## src/rtl/id_ex_stage.sv

```systemverilog
// id_ex_stage: ID/EX pipeline register for the 5-stage MIPS pipeline.
// Captures decoded control, register numbers and operands from ID, detects
// load-use hazards against the instruction currently in EX, inserts bubbles
// on flush/stall and counts both kinds of event with saturating counters.
// Optional feature macro: ID_EX_LOAD_USE_EN enables load-use detection;
// when undefined, stall is constant 0 and software supplies the NOPs.
module id_ex_stage #(
    parameter int DATA_W = 32,
    parameter int CNT_W  = 16
) (
    input  logic              clk,
    input  logic              rst,
    input  logic              id_valid,
    input  logic [4:0]        id_rs,
    input  logic [4:0]        id_rt,
    input  logic [4:0]        id_rd,
    input  logic              id_reg_dst,
    input  logic              id_uses_rt,
    input  logic              id_reg_write,
    input  logic              id_mem_read,
    input  logic              id_mem_write,
    input  logic              id_mem_to_reg,
    input  logic              id_alu_src,
    input  logic [3:0]        id_alu_op,
    input  logic [DATA_W-1:0] id_rs_data,
    input  logic [DATA_W-1:0] id_rt_data,
    input  logic [DATA_W-1:0] id_imm,
    input  logic [DATA_W-1:0] id_pc4,
    input  logic              flush,
    input  logic              hold,
    output logic              ex_valid,
    output logic [4:0]        ex_rs,
    output logic [4:0]        ex_rt,
    output logic [4:0]        ex_dst,
    output logic              ex_reg_write,
    output logic              ex_mem_read,
    output logic              ex_mem_write,
    output logic              ex_mem_to_reg,
    output logic              ex_alu_src,
    output logic [3:0]        ex_alu_op,
    output logic [DATA_W-1:0] ex_rs_data,
    output logic [DATA_W-1:0] ex_rt_data,
    output logic [DATA_W-1:0] ex_imm,
    output logic [DATA_W-1:0] ex_pc4,
    output logic              stall,
    output logic [CNT_W-1:0]  stall_cnt,
    output logic [CNT_W-1:0]  flush_cnt
);

    logic       lu;
    logic [4:0] id_dst;
    logic       bubble;

    // Destination register is resolved in ID so the forwarding unit sees one field.
    assign id_dst = id_reg_dst ? id_rd : id_rt;

`ifdef ID_EX_LOAD_USE_EN
    // Load in EX whose destination is a source of the instruction in ID.
    always_comb begin
        lu = ex_valid & ex_mem_read & (ex_dst != 5'd0) & id_valid &
             ((ex_dst == id_rs) | (id_uses_rt & (ex_dst == id_rt)));
    end
`else
    logic unused_uses_rt;
    assign unused_uses_rt = id_uses_rt;

    // Detection disabled: the compiler is trusted to separate loads from uses.
    always_comb begin
        lu = 1'b0;
    end
`endif

    // A taken flush or a global hold always overrides the load-use stall.
    assign stall  = lu & ~flush & ~hold;
    assign bubble = flush | stall;

    // EX register: reset, hold, bubble or capture, in that priority.
    always_ff @(posedge clk) begin
        if (rst || (!hold && bubble)) begin
            ex_valid      <= 1'b0;
            ex_rs         <= 5'd0;
            ex_rt         <= 5'd0;
            ex_dst        <= 5'd0;
            ex_reg_write  <= 1'b0;
            ex_mem_read   <= 1'b0;
            ex_mem_write  <= 1'b0;
            ex_mem_to_reg <= 1'b0;
            ex_alu_src    <= 1'b0;
            ex_alu_op     <= 4'd0;
            ex_rs_data    <= '0;
            ex_rt_data    <= '0;
            ex_imm        <= '0;
            ex_pc4        <= '0;
        end else if (!hold) begin
            ex_valid      <= id_valid;
            ex_rs         <= id_rs;
            ex_rt         <= id_rt;
            ex_dst        <= id_dst;
            ex_reg_write  <= id_valid & id_reg_write;
            ex_mem_read   <= id_valid & id_mem_read;
            ex_mem_write  <= id_valid & id_mem_write;
            ex_mem_to_reg <= id_mem_to_reg;
            ex_alu_src    <= id_alu_src;
            ex_alu_op     <= id_alu_op;
            ex_rs_data    <= id_rs_data;
            ex_rt_data    <= id_rt_data;
            ex_imm        <= id_imm;
            ex_pc4        <= id_pc4;
        end
    end

    // Event counters: index 0 counts stalls, index 1 counts flushes.
    logic [1:0]       evt;
    logic [CNT_W-1:0] cnt_reg  [2];
    logic [CNT_W-1:0] cnt_next [2];

    assign evt[0] = stall;
    assign evt[1] = flush & ~hold;

    generate
        for (genvar gi = 0; gi < 2; gi++) begin : g_cnt
            // Saturating increment: stick at all-ones instead of wrapping.
            always_comb begin
                cnt_next[gi] = cnt_reg[gi];
                if (evt[gi] && !(&cnt_reg[gi])) begin
                    cnt_next[gi] = cnt_reg[gi] + 1'b1;
                end
            end

            // Counter register with synchronous clear.
            always_ff @(posedge clk) begin
                if (rst) begin
                    cnt_reg[gi] <= '0;
                end else begin
                    cnt_reg[gi] <= cnt_next[gi];
                end
            end
        end
    endgenerate

    assign stall_cnt = cnt_reg[0];
    assign flush_cnt = cnt_reg[1];

endmodule
```

## config.mk

```make
export PLATFORM = ihp-sg13g2
export DESIGN_NAME = id_ex_stage
export DESIGN_NICKNAME = d
export VERILOG_FILES = /design/src/rtl/id_ex_stage.sv
export SDC_FILE = /design/constraint.sdc
export NUM_CORES = 1
export LEC_CHECK = 0
export ABC_AREA = 1
export BUFFER_PORTS_ARGS = -buffer_cell sg13g2_buf_2
export CORE_MARGIN = 25
export CORE_UTILIZATION = 45
export DETAILED_ROUTE_END_ITERATION = 10
export GPL_TIMING_DRIVEN = 0
export PLACE_DENSITY = 0.82
export SYNTH_ARGS = -nofsm -noshare
export SYNTH_HDL_FRONTEND = slang
export SYNTH_SLANG_ARGS = --single-unit
export TNS_END_PERCENT = 5
```

## constraint.sdc

```tcl
create_clock -name clk -period 4.1 [get_ports clk]
set_input_delay 0.41 -clock clk [delete_from_list [all_inputs] [get_ports clk]]
set_output_delay 0.41 -clock clk [all_outputs]
set_load 0.05 [all_outputs]
```

==> results of run 1 <==
## metrics by stage
step           std cells  setup slack [ns]
2_1_floorplan        985              2.48
3_3_place_gp        1309              2.09
3_5_place_dp        1362              1.85
4_1_cts             1420              2.19
5_1_grt             1420              2.01
6_report            1420              2.20
## kinds of logic (layout without fill, tap and decap cells)
family                 Yosys count  in the layout  share of synthesized area (%)
flip-flops                     169            169                           62.0
AO/OA/AOI/OAI                  178            178                           12.1
XOR/XNOR                         3              3                          0.326
buffers and inverters           89            524                           5.04
other                            2            186                          0.109
AND/OR/NAND/NOR                360            360                           20.3
## critical path: stages, from the launching register on
cell      delay, ns
dfrbpq_1       0.22
nand2_2        0.09
nor3_2         0.13
nand4_1        0.21
nor3_2         0.15
nand3_1        0.19
nor3_2         0.14
nand3_1        0.11
buf_4          0.13
buf_16         0.08
buf_1          0.14
nand3_1        0.09
nand2_2        0.05
nor2_2         0.04
## report_power, final
group          total [mW]  switching [mW]  internal (mW)
registers            2.34          0.0231           2.32
logic               0.397           0.279          0.118
clock network        1.72           0.551           1.16
## final cells by class
type                       count  share of cell area [%]
timing repair buffer         377                    17.0
tie                          186                    6.90
clock buffer                  49                    7.69
multi-input combinational    541                    22.4
clock inverter                 9                   0.250
buffer                        71                    2.90
inverter                      18                   0.538
sequential                   169                    42.3
## Yosys cell counts, drive strengths merged
cell,instances
nor2,15
dfrbpq,169
tiehi,1
nand2b,6
a22oi,3
nor3,5
nand4,1
a21oi,164
o21ai,11
inv,18
tielo,1
nand3,11
nand2,316
and2,1
buf,71
xnor2,3
nor2b,5
## how the worst max path moves through the flow
stage / end / startpoint / slack (ns) / cells after the start
6_report: cnt_reg[1][5] / cnt_reg[1][0] / 2.20 / 13
5_1_grt: cnt_reg[1][9] / cnt_reg[1][0] / 2.01 / 13
4_1_cts: cnt_reg[1][9] / cnt_reg[1][0] / 2.19 / 13
3_5_place_dp: ex_imm[16] / hold / 1.85 / 11
3_3_place_gp: ex_imm[5] / hold / 2.09 / 9
2_1_floorplan: cnt_reg[1][5] / cnt_reg[1][0] / 2.48 / 12
## per-layer routing
metal | vias up | global-route usage, %
Metal1 | 3760 | -
Metal2 | 3199 | 26.9
Metal3 | 166 | 16.5
Metal4 | 0 | 0.199
Metal5 | - | 0
==> qor.csv, run 1 <==
stage,metric,value,unit
timing,setup_tns,0,ns
finish,most frequent cells in the layout,"buf_2 (324), nand2_1 (312), dfrbpq_1 (169), tiehi (169), a21oi_1 (164)",
routing,vias per cell,5.02,
yosys,Mapped Cells,801,
timing,Peak Freq,525,MHz
hold_path,hold path depth,3,
finish,fillers,1455,
floorplanning,IO Count,345,
clock_tree,post-cts resize count,0,
finish,"commonest non-fill, non-tap cell in the layout",buf_2,
timing,RSZ-0062 raised after global routing,no,
finish,Area Growth Syn to Fin,46.6,%
run_status,status,"complete, but fails checks",
setup_path,kind of end point of the critical path,register,
finish,Util after Layout,67.1,%
routing,DRT Pass-1 Iters,5,
place,GP Congestion,0.619,
yosys,largest area contributor in the netlist,dfrbpq_1,
routing,initial drt markers,446,
floorplanning,Site Rows,45,
routing,Metal4 wire len,1200,um
run,Max-Cap Viols,0,
setup_path,Startpoint Class,register,
place,Placed Area,18000,um2
finish,share of cells above drive strength 1,27.3,%
clock_tree,"Reg clk slew, reported paths",0.03,ns
clock_tree,CTS Buf Count,49,
routing,Detail Route Antenna Nets,0,
routing,WL final,40000,um
floorplanning,Die W,222,um
setup_path,reg2reg end,cnt_reg[1][5],
power,Power Total,4.45,mW
hold_path,Hold Path Sink,ex_rt_data[26],
clock_tree,hold buffer count at CTS,0,
yosys,library cells used by synthesis,24,
clock_tree,Clock Path Buffers,3,
timing,Layout Skew,0.0215,ns
setup_path,number of cells on the worst reg-to-reg path,13,
hold_path,Hold WC Path Type,in2reg,
global_routing,largest net degree at the start of global routing,17,
floorplanning,Die Y,222,um
run_status,violated checks,fanout limit,
setup_path,WP data arrival,2.17,ns
yosys,warnings from Yosys,1,
routing,Metal3 WL post-DR,17700,um
yosys,number of synthesized register bits,169,
clock_tree,CTS tree,done,
power,P_leak,720,nW
timing,Tmin final,1.90,ns
hold_path,hold_sp,id_rt_data[26],
setup_path,Critical Path RT,4.37,ns
setup_path,WS Path Type,reg2reg,
clock_tree,clock latency on the worst-skew pair,0.38,ns
global_routing,initial antenna violation count,0,
timing,"Setup violations, final",0,
timing,Final Hold Viols,0,
global_routing,gr ovfl total,0,
clock_tree,root buf cell,buf_8,
place,hpwl dp,33200,um
timing,final period utilization,46.4,%
finish,Register Area,8280,um2
finish,area of the multi-input gates,4380,um2
clock_tree,H-tree lvl count,5,
power,Peak VDD IR,4390,uV
global_routing,GRT Total Usage,10.6,%
timing,max-slew violations,0,
power,PwrDens,228,nW/um2
setup_path,flop-to-flop setup slack,2.20,ns
floorplanning,DIE AREA,49400,um2
timing,max-fanout violation count,1,
routing,Residual DRC,0,
timing,Worst Tran Pin Value,0.320,ns
place,input/output buffers,324,
yosys,"top cells by area, synth","dfrbpq_1 (62%), nand2_1 (17%), a21oi_1 (11%)",
finish,Finished Cell Area,19600,um2
routing,Wirelength per Cell,28.2,um
routing,DR top layer,Metal4,
setup_path,r2r startpoint,cnt_reg[1][0],
yosys,Synth Cell Area,13300,um2
routing,wl on Metal2,21100,um
finish,Ant. Diodes,0,
floorplanning,Tap Cells,0,
routing,routed vias,7125,
timing,Rel. slew slack,87.2,%
floorplanning,Core ar.,29100,um2
yosys,mean post-synth cell area,16.7,um2
yosys,sequential share of the synthesized area,62.0,%
yosys,Synth top area share,62.0,%
floorplanning,Initial Util,45.8,%
timing,Hold Worst Slack,0.198,ns
clock_tree,setup bufs post-CTS,0,
clock_tree,TritonCTS Sinks,169,
global_routing,first-pass GRT wire length,57000,um
global_routing,vias in the first global route,7310,
finish,Final nets,1572,
setup_path,Max Fanout on Critical Path,8,
(Power assumes the default switching activity.)
==> run 2: changes to the inputs <==
CORE_UTILIZATION = 44   (was 45)
PLACE_DENSITY = 0.84   (was 0.82)
clock period = 1.62 ns   (was 4.1 ns; I/O delays follow)
==> run 2 against run 1 <==
Compared with the run above:
- the flow finishes with violations (fanout limit, setup timing)
- global-route usage increased by 2.5 points
- count of clock-buffer cells in the layout grew 1
- wire length is 35% higher
- first-iteration DRC count increased by 79%
- core utilization rose by 9.8 points
- hold slack lost 0.17 ns
- largest power group unchanged
- sequential share of layout area is 5.8 points lower
- critical path depth is 1 higher
- clock skew decreased by 0.015 ns
==> qor.csv, run 2 (same netlist as run 1, synthesis figures left out) <==
stage,metric,value,unit
global_routing,vias in the first global route,8678,
global_routing,first-pass GRT wire length,72900,um
clock_tree,CTS tree,done,
routing,Wirelength per Cell,32.9,um
place,GP Congestion,0.602,
floorplanning,IO Count,345,
clock_tree,"Reg clk slew, reported paths",0.03,ns
finish,share of cells above drive strength 1,25.6,%
timing,Worst Tran Pin Value,0.272,ns
hold_path,Hold WC Path Type,in2reg,
floorplanning,Die Y,224,um
timing,Peak Freq,527,MHz
timing,Rel. slew slack,89.1,%
global_routing,GRT Total Usage,13.1,%
routing,Detail Route Antenna Nets,0,
routing,wl on Metal2,28400,um
setup_path,WS Path Type,reg2reg,
timing,max-slew violations,0,
global_routing,largest net degree at the start of global routing,17,
setup_path,Critical Path RT,1.86,ns
timing,final period utilization,117,%
run_status,status,"complete, but fails checks",
power,internal power,9.31,mW
global_routing,gr ovfl total,0,
power,total net switching power,2.37,mW
finish,Finished Cell Area,22700,um2
floorplanning,Die W,224,um
hold_path,hold path depth,3,
finish,Final nets,1790,
setup_path,reg2reg end,cnt_reg[1][7],
place,input/output buffers,324,
clock_tree,Clock Path Buffers,3,
floorplanning,DIE AREA,50200,um2
global_routing,GR peak layer,Metal2,
routing,vias per cell,5.65,
power,Flop pwr share,50.8,%
routing,WL final,53900,um
clock_tree,root buf cell,buf_8,
timing,final setup margin,-0.276,ns
timing,max-fanout violation count,1,
power,clock share of power,38.0,%
timing,RSZ-0062 raised after global routing,yes,
finish,Area Growth Syn to Fin,69.8,%
timing,Final Hold Viols,0,
power,Peak VDD IR,13900,uV
routing,Metal3 WL post-DR,20700,um
place,Placed Area,18000,um2
setup_path,flop-to-flop setup slack,-0.28,ns
finish,"commonest non-fill, non-tap cell in the layout",buf_2,
clock_tree,clock latency on the worst-skew pair,0.37,ns
routing,Metal4 wire len,4780,um
power,P_leak,653,nW
run_status,violated checks,"fanout limit, setup timing",
clock_tree,CTS Buf Count,49,
routing,initial drt markers,800,
setup_path,kind of end point of the critical path,register,
floorplanning,Site Rows,45,
power,Net Sw Frac,20.3,%
place,hpwl dp,33100,um
power,PwrDens,515,nW/um2
floorplanning,Initial Util,45.3,%
run,Max-Cap Viols,0,
clock_tree,H-tree lvl count,5,
global_routing,initial antenna violation count,0,
power,Power Total,11.7,mW
setup_path,Startpoint Class,register,
clock_tree,TritonCTS Sinks,169,
routing,Residual DRC,0,
floorplanning,Core ar.,29500,um2
floorplanning,Tap Cells,0,
timing,Layout Skew,0.00643,ns
setup_path,number of cells on the worst reg-to-reg path,14,
power,Comb pwr share,11.2,%
global_routing,routing usage on Metal4,0.884,%
routing,DRT Pass-1 Iters,5,
global_routing,GR Layer Usage Metal2,35.6,%
timing,Tmin final,1.90,ns
timing,"Setup violations, final",17,
finish,most frequent cells in the layout,"buf_2 (329), nand2_1 (305), buf_1 (182)",
hold_path,Hold Path Sink,ex_dst[4],
hold_path,hold_sp,id_rd[4],
finish,Ant. Diodes,0,
routing,routed vias,9266,
setup_path,r2r startpoint,cnt_reg[1][1],
setup_path,Max Fanout on Critical Path,3,
global_routing,grt Metal3 use,18.1,%
setup_path,WP data arrival,2.13,ns
==> run 2: worst max path at each step <==
stage | startpoint | to | slack [ns] | depth (start not counted)
6_report | cnt_reg[1][1] | cnt_reg[1][7] | -0.28 | 14
5_1_grt | cnt_reg[1][1] | cnt_reg[1][0] | -0.37 | 14
4_1_cts | cnt_reg[1][0] | cnt_reg[1][12] | -0.15 | 13
3_5_place_dp | hold | ex_rt_data[11] | -0.48 | 11
3_3_place_gp | hold | ex_rt_data[23] | -0.21 | 9
2_1_floorplan | cnt_reg[1][3] | cnt_reg[1][5] | 0.002 | 12
==> run 2: per-stage QoR <==
stage               setup TNS, ns  hold WS (ns)  utilization [%]  cells  worst slack (ns)
floorplan                       0         0.272                -    985           0.00233
global placement           -19.57         0.289             59.8   1309            -0.211
detailed placement         -42.23         0.292             61.1   1362            -0.480
CTS                         -5.25        0.0107             75.7   1605            -0.148
global route                -4.89       0.00814             76.9   1639            -0.369
finish                      -3.29        0.0266             76.9   1639            -0.276
==> run 2: repair_timing <==
item / 4_1_cts / 5_1_grt
hold endpoints to repair: 147 / 0
resized for setup: 12 / 26
hold buffers: 147 / 0
endpoints found under the setup margin: 80 / 116
setup buffers: 37 / 42
pin swaps: 9 / 10
==> run 2: metal layers <==
metal | vias up | part of all wire, %
Metal5 | - | 0.12
Metal4 | 8 | 8.9
Metal3 | 629 | 38
Metal2 | 4425 | 53
Metal1 | 4204 | -
==> run 2: power groups by stage <==
stage,sequential [mW],clock [mW],combinational (mW)
floorplan,6.24,0,0.300
global placement,5.96,0,0.940
detailed placement,5.96,0,0.991
CTS,5.92,4.36,1.22
global route,5.93,4.63,1.38
finish,5.93,4.44,1.31
==> run 2: layout make-up <==
class	instances	area, um2
clock inverters	9	49.0
clock buffers	50	1510
plain buffers	71	568
tie cells	186	1350
repair buffers	595	6350
fillers	1069	6810
multi-input cells	541	4440
flip-flops and latches	169	8290
inverters	18	111
==> run 2: critical path, stage by stage, from the launching register on <==
cell	delay [ns]
dfrbpq_2	0.20
nand2_2	0.07
nor3_2	0.11
nand4_1	0.15
buf_2	0.12
nor3_2	0.12
nand3_1	0.18
nor3_2	0.14
nand3_1	0.13
buf_4	0.13
buf_8	0.08
buf_8	0.07
nand3_1	0.07
nand2_1	0.08
nor2b_1	0.11
==> run 3: changes to the inputs <==
PLACE_DENSITY = 0.74   (was 0.84)
==> run 3 against run 2 <==
Compared with the run above:
- the run ends with fanout limit unresolved
- non-clock buffer count is 56 lower
- core utilization decreased by 1.6 points
- design area down 2.1%
- critical path type unchanged
- highest routed layer unchanged
==> qor.csv, run 3 (same netlist as run 1, synthesis figures left out) <==
stage,metric,value,unit
run_status,status,"complete, but fails checks",
run_status,violated checks,fanout limit,
setup_path,CP max stage cell,dfrbpq_2,
power,PwrDens,520,nW/um2
setup_path,Startpoint Class,register,
place,GP Congestion,0.590,
finish,most frequent cells in the layout,"buf_2 (327), nand2_1 (305), tiehi (169)",
routing,Detail Route Antenna Nets,0,
finish,area of the multi-input gates,4420,um2
power,internal power,9.30,mW
routing,Residual DRC,0,
clock_tree,clock latency on the worst-skew pair,0.37,ns
global_routing,gr ovfl total,0,
timing,RSZ-0062 raised after global routing,yes,
timing,Hold Worst Slack,0.0278,ns
clock_tree,"Reg clk slew, reported paths",0.03,ns
timing,Worst Tran Pin Value,0.253,ns
floorplanning,Initial Util,45.3,%
place,input/output buffers,324,
timing,Tmin final,1.59,ns
routing,Wirelength per Cell,29.3,um
clock_tree,TritonCTS Sinks,169,
floorplanning,Core ar.,29500,um2
global_routing,first-pass GRT wire length,65500,um
setup_path,CP Cell Sequence,"nand2_2, nor3_2, nand4_1, buf_2, nor3_2, nand3_1, buf_1, buf_1, buf_1, buf_1, buf_2, nor2_2, xnor2_1, nand3_1, a21oi_2",
finish,fillers,1204,
routing,WL final,46300,um
power,P_leak,653,nW
timing,Final Hold Viols,0,
finish,Final nets,1734,
global_routing,vias in the first global route,8230,
finish,Register Area,8290,um2
power,total net switching power,2.23,mW
setup_path,Critical Path Most Common Cell,buf_1,
floorplanning,DIE AREA,50200,um2
floorplanning,IO Count,345,
timing,max-slew violations,0,
power,Flop pwr share,51.4,%
power,Power Total,11.5,mW
timing,final period utilization,98.1,%
clock_tree,root buf cell,buf_8,
timing,setup_tns,0,ns
setup_path,kind of end point of the critical path,register,
power,Peak VDD IR,16800,uV
setup_path,Critical Path RT,1.86,ns
finish,"commonest non-fill, non-tap cell in the layout",buf_2,
finish,share of cells above drive strength 1,25.9,%
finish,Area Growth Syn to Fin,66.3,%
timing,Rel. slew slack,89.9,%
routing,initial drt markers,543,
finish,Ant. Diodes,0,
hold_path,Hold WC Path Type,in2reg,
floorplanning,Die Y,224,um
clock_tree,Clock Path Buffers,3,
clock_tree,CTS tree,done,
place,hpwl dp,32500,um
setup_path,WS Path Type,reg2reg,
setup_path,Max Fanout on Critical Path,3,
finish,Util after Layout,75.3,%
timing,Layout Skew,0.00648,ns
routing,routed vias,8312,
setup_path,WP data arrival,1.83,ns
power,Comb pwr share,11.0,%
setup_path,CP max stage delay,0.19,ns
clock_tree,CTS Buf Count,49,
floorplanning,Site Rows,45,
timing,max-fanout violation count,1,
routing,DRT Pass-1 Iters,5,
global_routing,initial antenna violation count,0,
power,Net Sw Frac,19.3,%
global_routing,largest net degree at the start of global routing,17,
timing,"Setup violations, final",0,
floorplanning,Tap Cells,0,
run,Max-Cap Viols,0,
power,clock share of power,37.7,%
place,worst slack at placement,-0.423,ns
clock_tree,H-tree lvl count,5,
global_routing,GRT Total Usage,11.7,%
floorplanning,Die W,224,um
timing,Peak Freq,629,MHz
timing,final setup margin,0.0307,ns
routing,vias per cell,5.25,
==> run 3: cell count changes in the layout (fill, tap and decap cells not counted), sizes merged <==
cell,change
buf,-56
==> run 3: worst paths after layout <==
path / start / end / depth (start not counted) / slack [ns]
max: cnt_reg[1][1] / cnt_reg[1][12] / 15 / 0.03
min: id_rd[3] / ex_dst[3] / 3 / 0.03
max reg2reg: cnt_reg[1][1] / cnt_reg[1][12] / 15 / 0.03
min reg2reg: ex_rt_data[22] / ex_rt_data[22] / 2 / 0.30
==> run 3: cell type report <==
type | instances | area share [%]
inverter | 18 | 0.482
tie | 186 | 6.08
sequential | 169 | 37.3
clock inverter | 9 | 0.221
timing repair buffer | 539 | 26.6
buffer | 71 | 2.56
multi-input combinational | 541 | 19.9
clock buffer | 50 | 6.81
==> run 3: stage by stage <==
step / std cells / cell area, um2
finish: 1583 / 22200
global route: 1583 / 22200
CTS: 1579 / 22100
detailed placement: 1362 / 18000
global placement: 1309 / 17600
floorplan: 985 / 14700
==> run 3: timing repair <==
item                                   4_1_cts  5_1_grt
pin swaps                                    6        9
gates resized for setup                      4       20
hold buffers                               147        0
endpoints found under the hold margin      147        0
gates cloned                                 0        0
setup buffers                               11        4
setup endpoints to repair                   17       47
==> run 3: critical path, delay by kind of cell, from the launching register on <==
family	cells	cell delay [ns]
compound gates	1	0.08
simple gates	7	0.60
buf+inv	6	0.50
xor+xnor	1	0.09
flops	1	0.19
==> run 3: power by group through the flow <==
stage	clock network, mW	logic (mW)	registers (mW)
after floorplan	0	0.300	6.24
after global placement	0	0.944	5.96
after detailed placement	0	0.992	5.96
after CTS	4.34	1.22	5.92
after global routing	4.53	1.35	5.93
final	4.34	1.27	5.92
==> run 3: layer usage <==
metal | global-route usage, % | routed length, um
Metal3 | 17.1 | 19200
Metal2 | 30.6 | 24400
Metal4 | 0.695 | 2710
Metal5 | 0 | 11
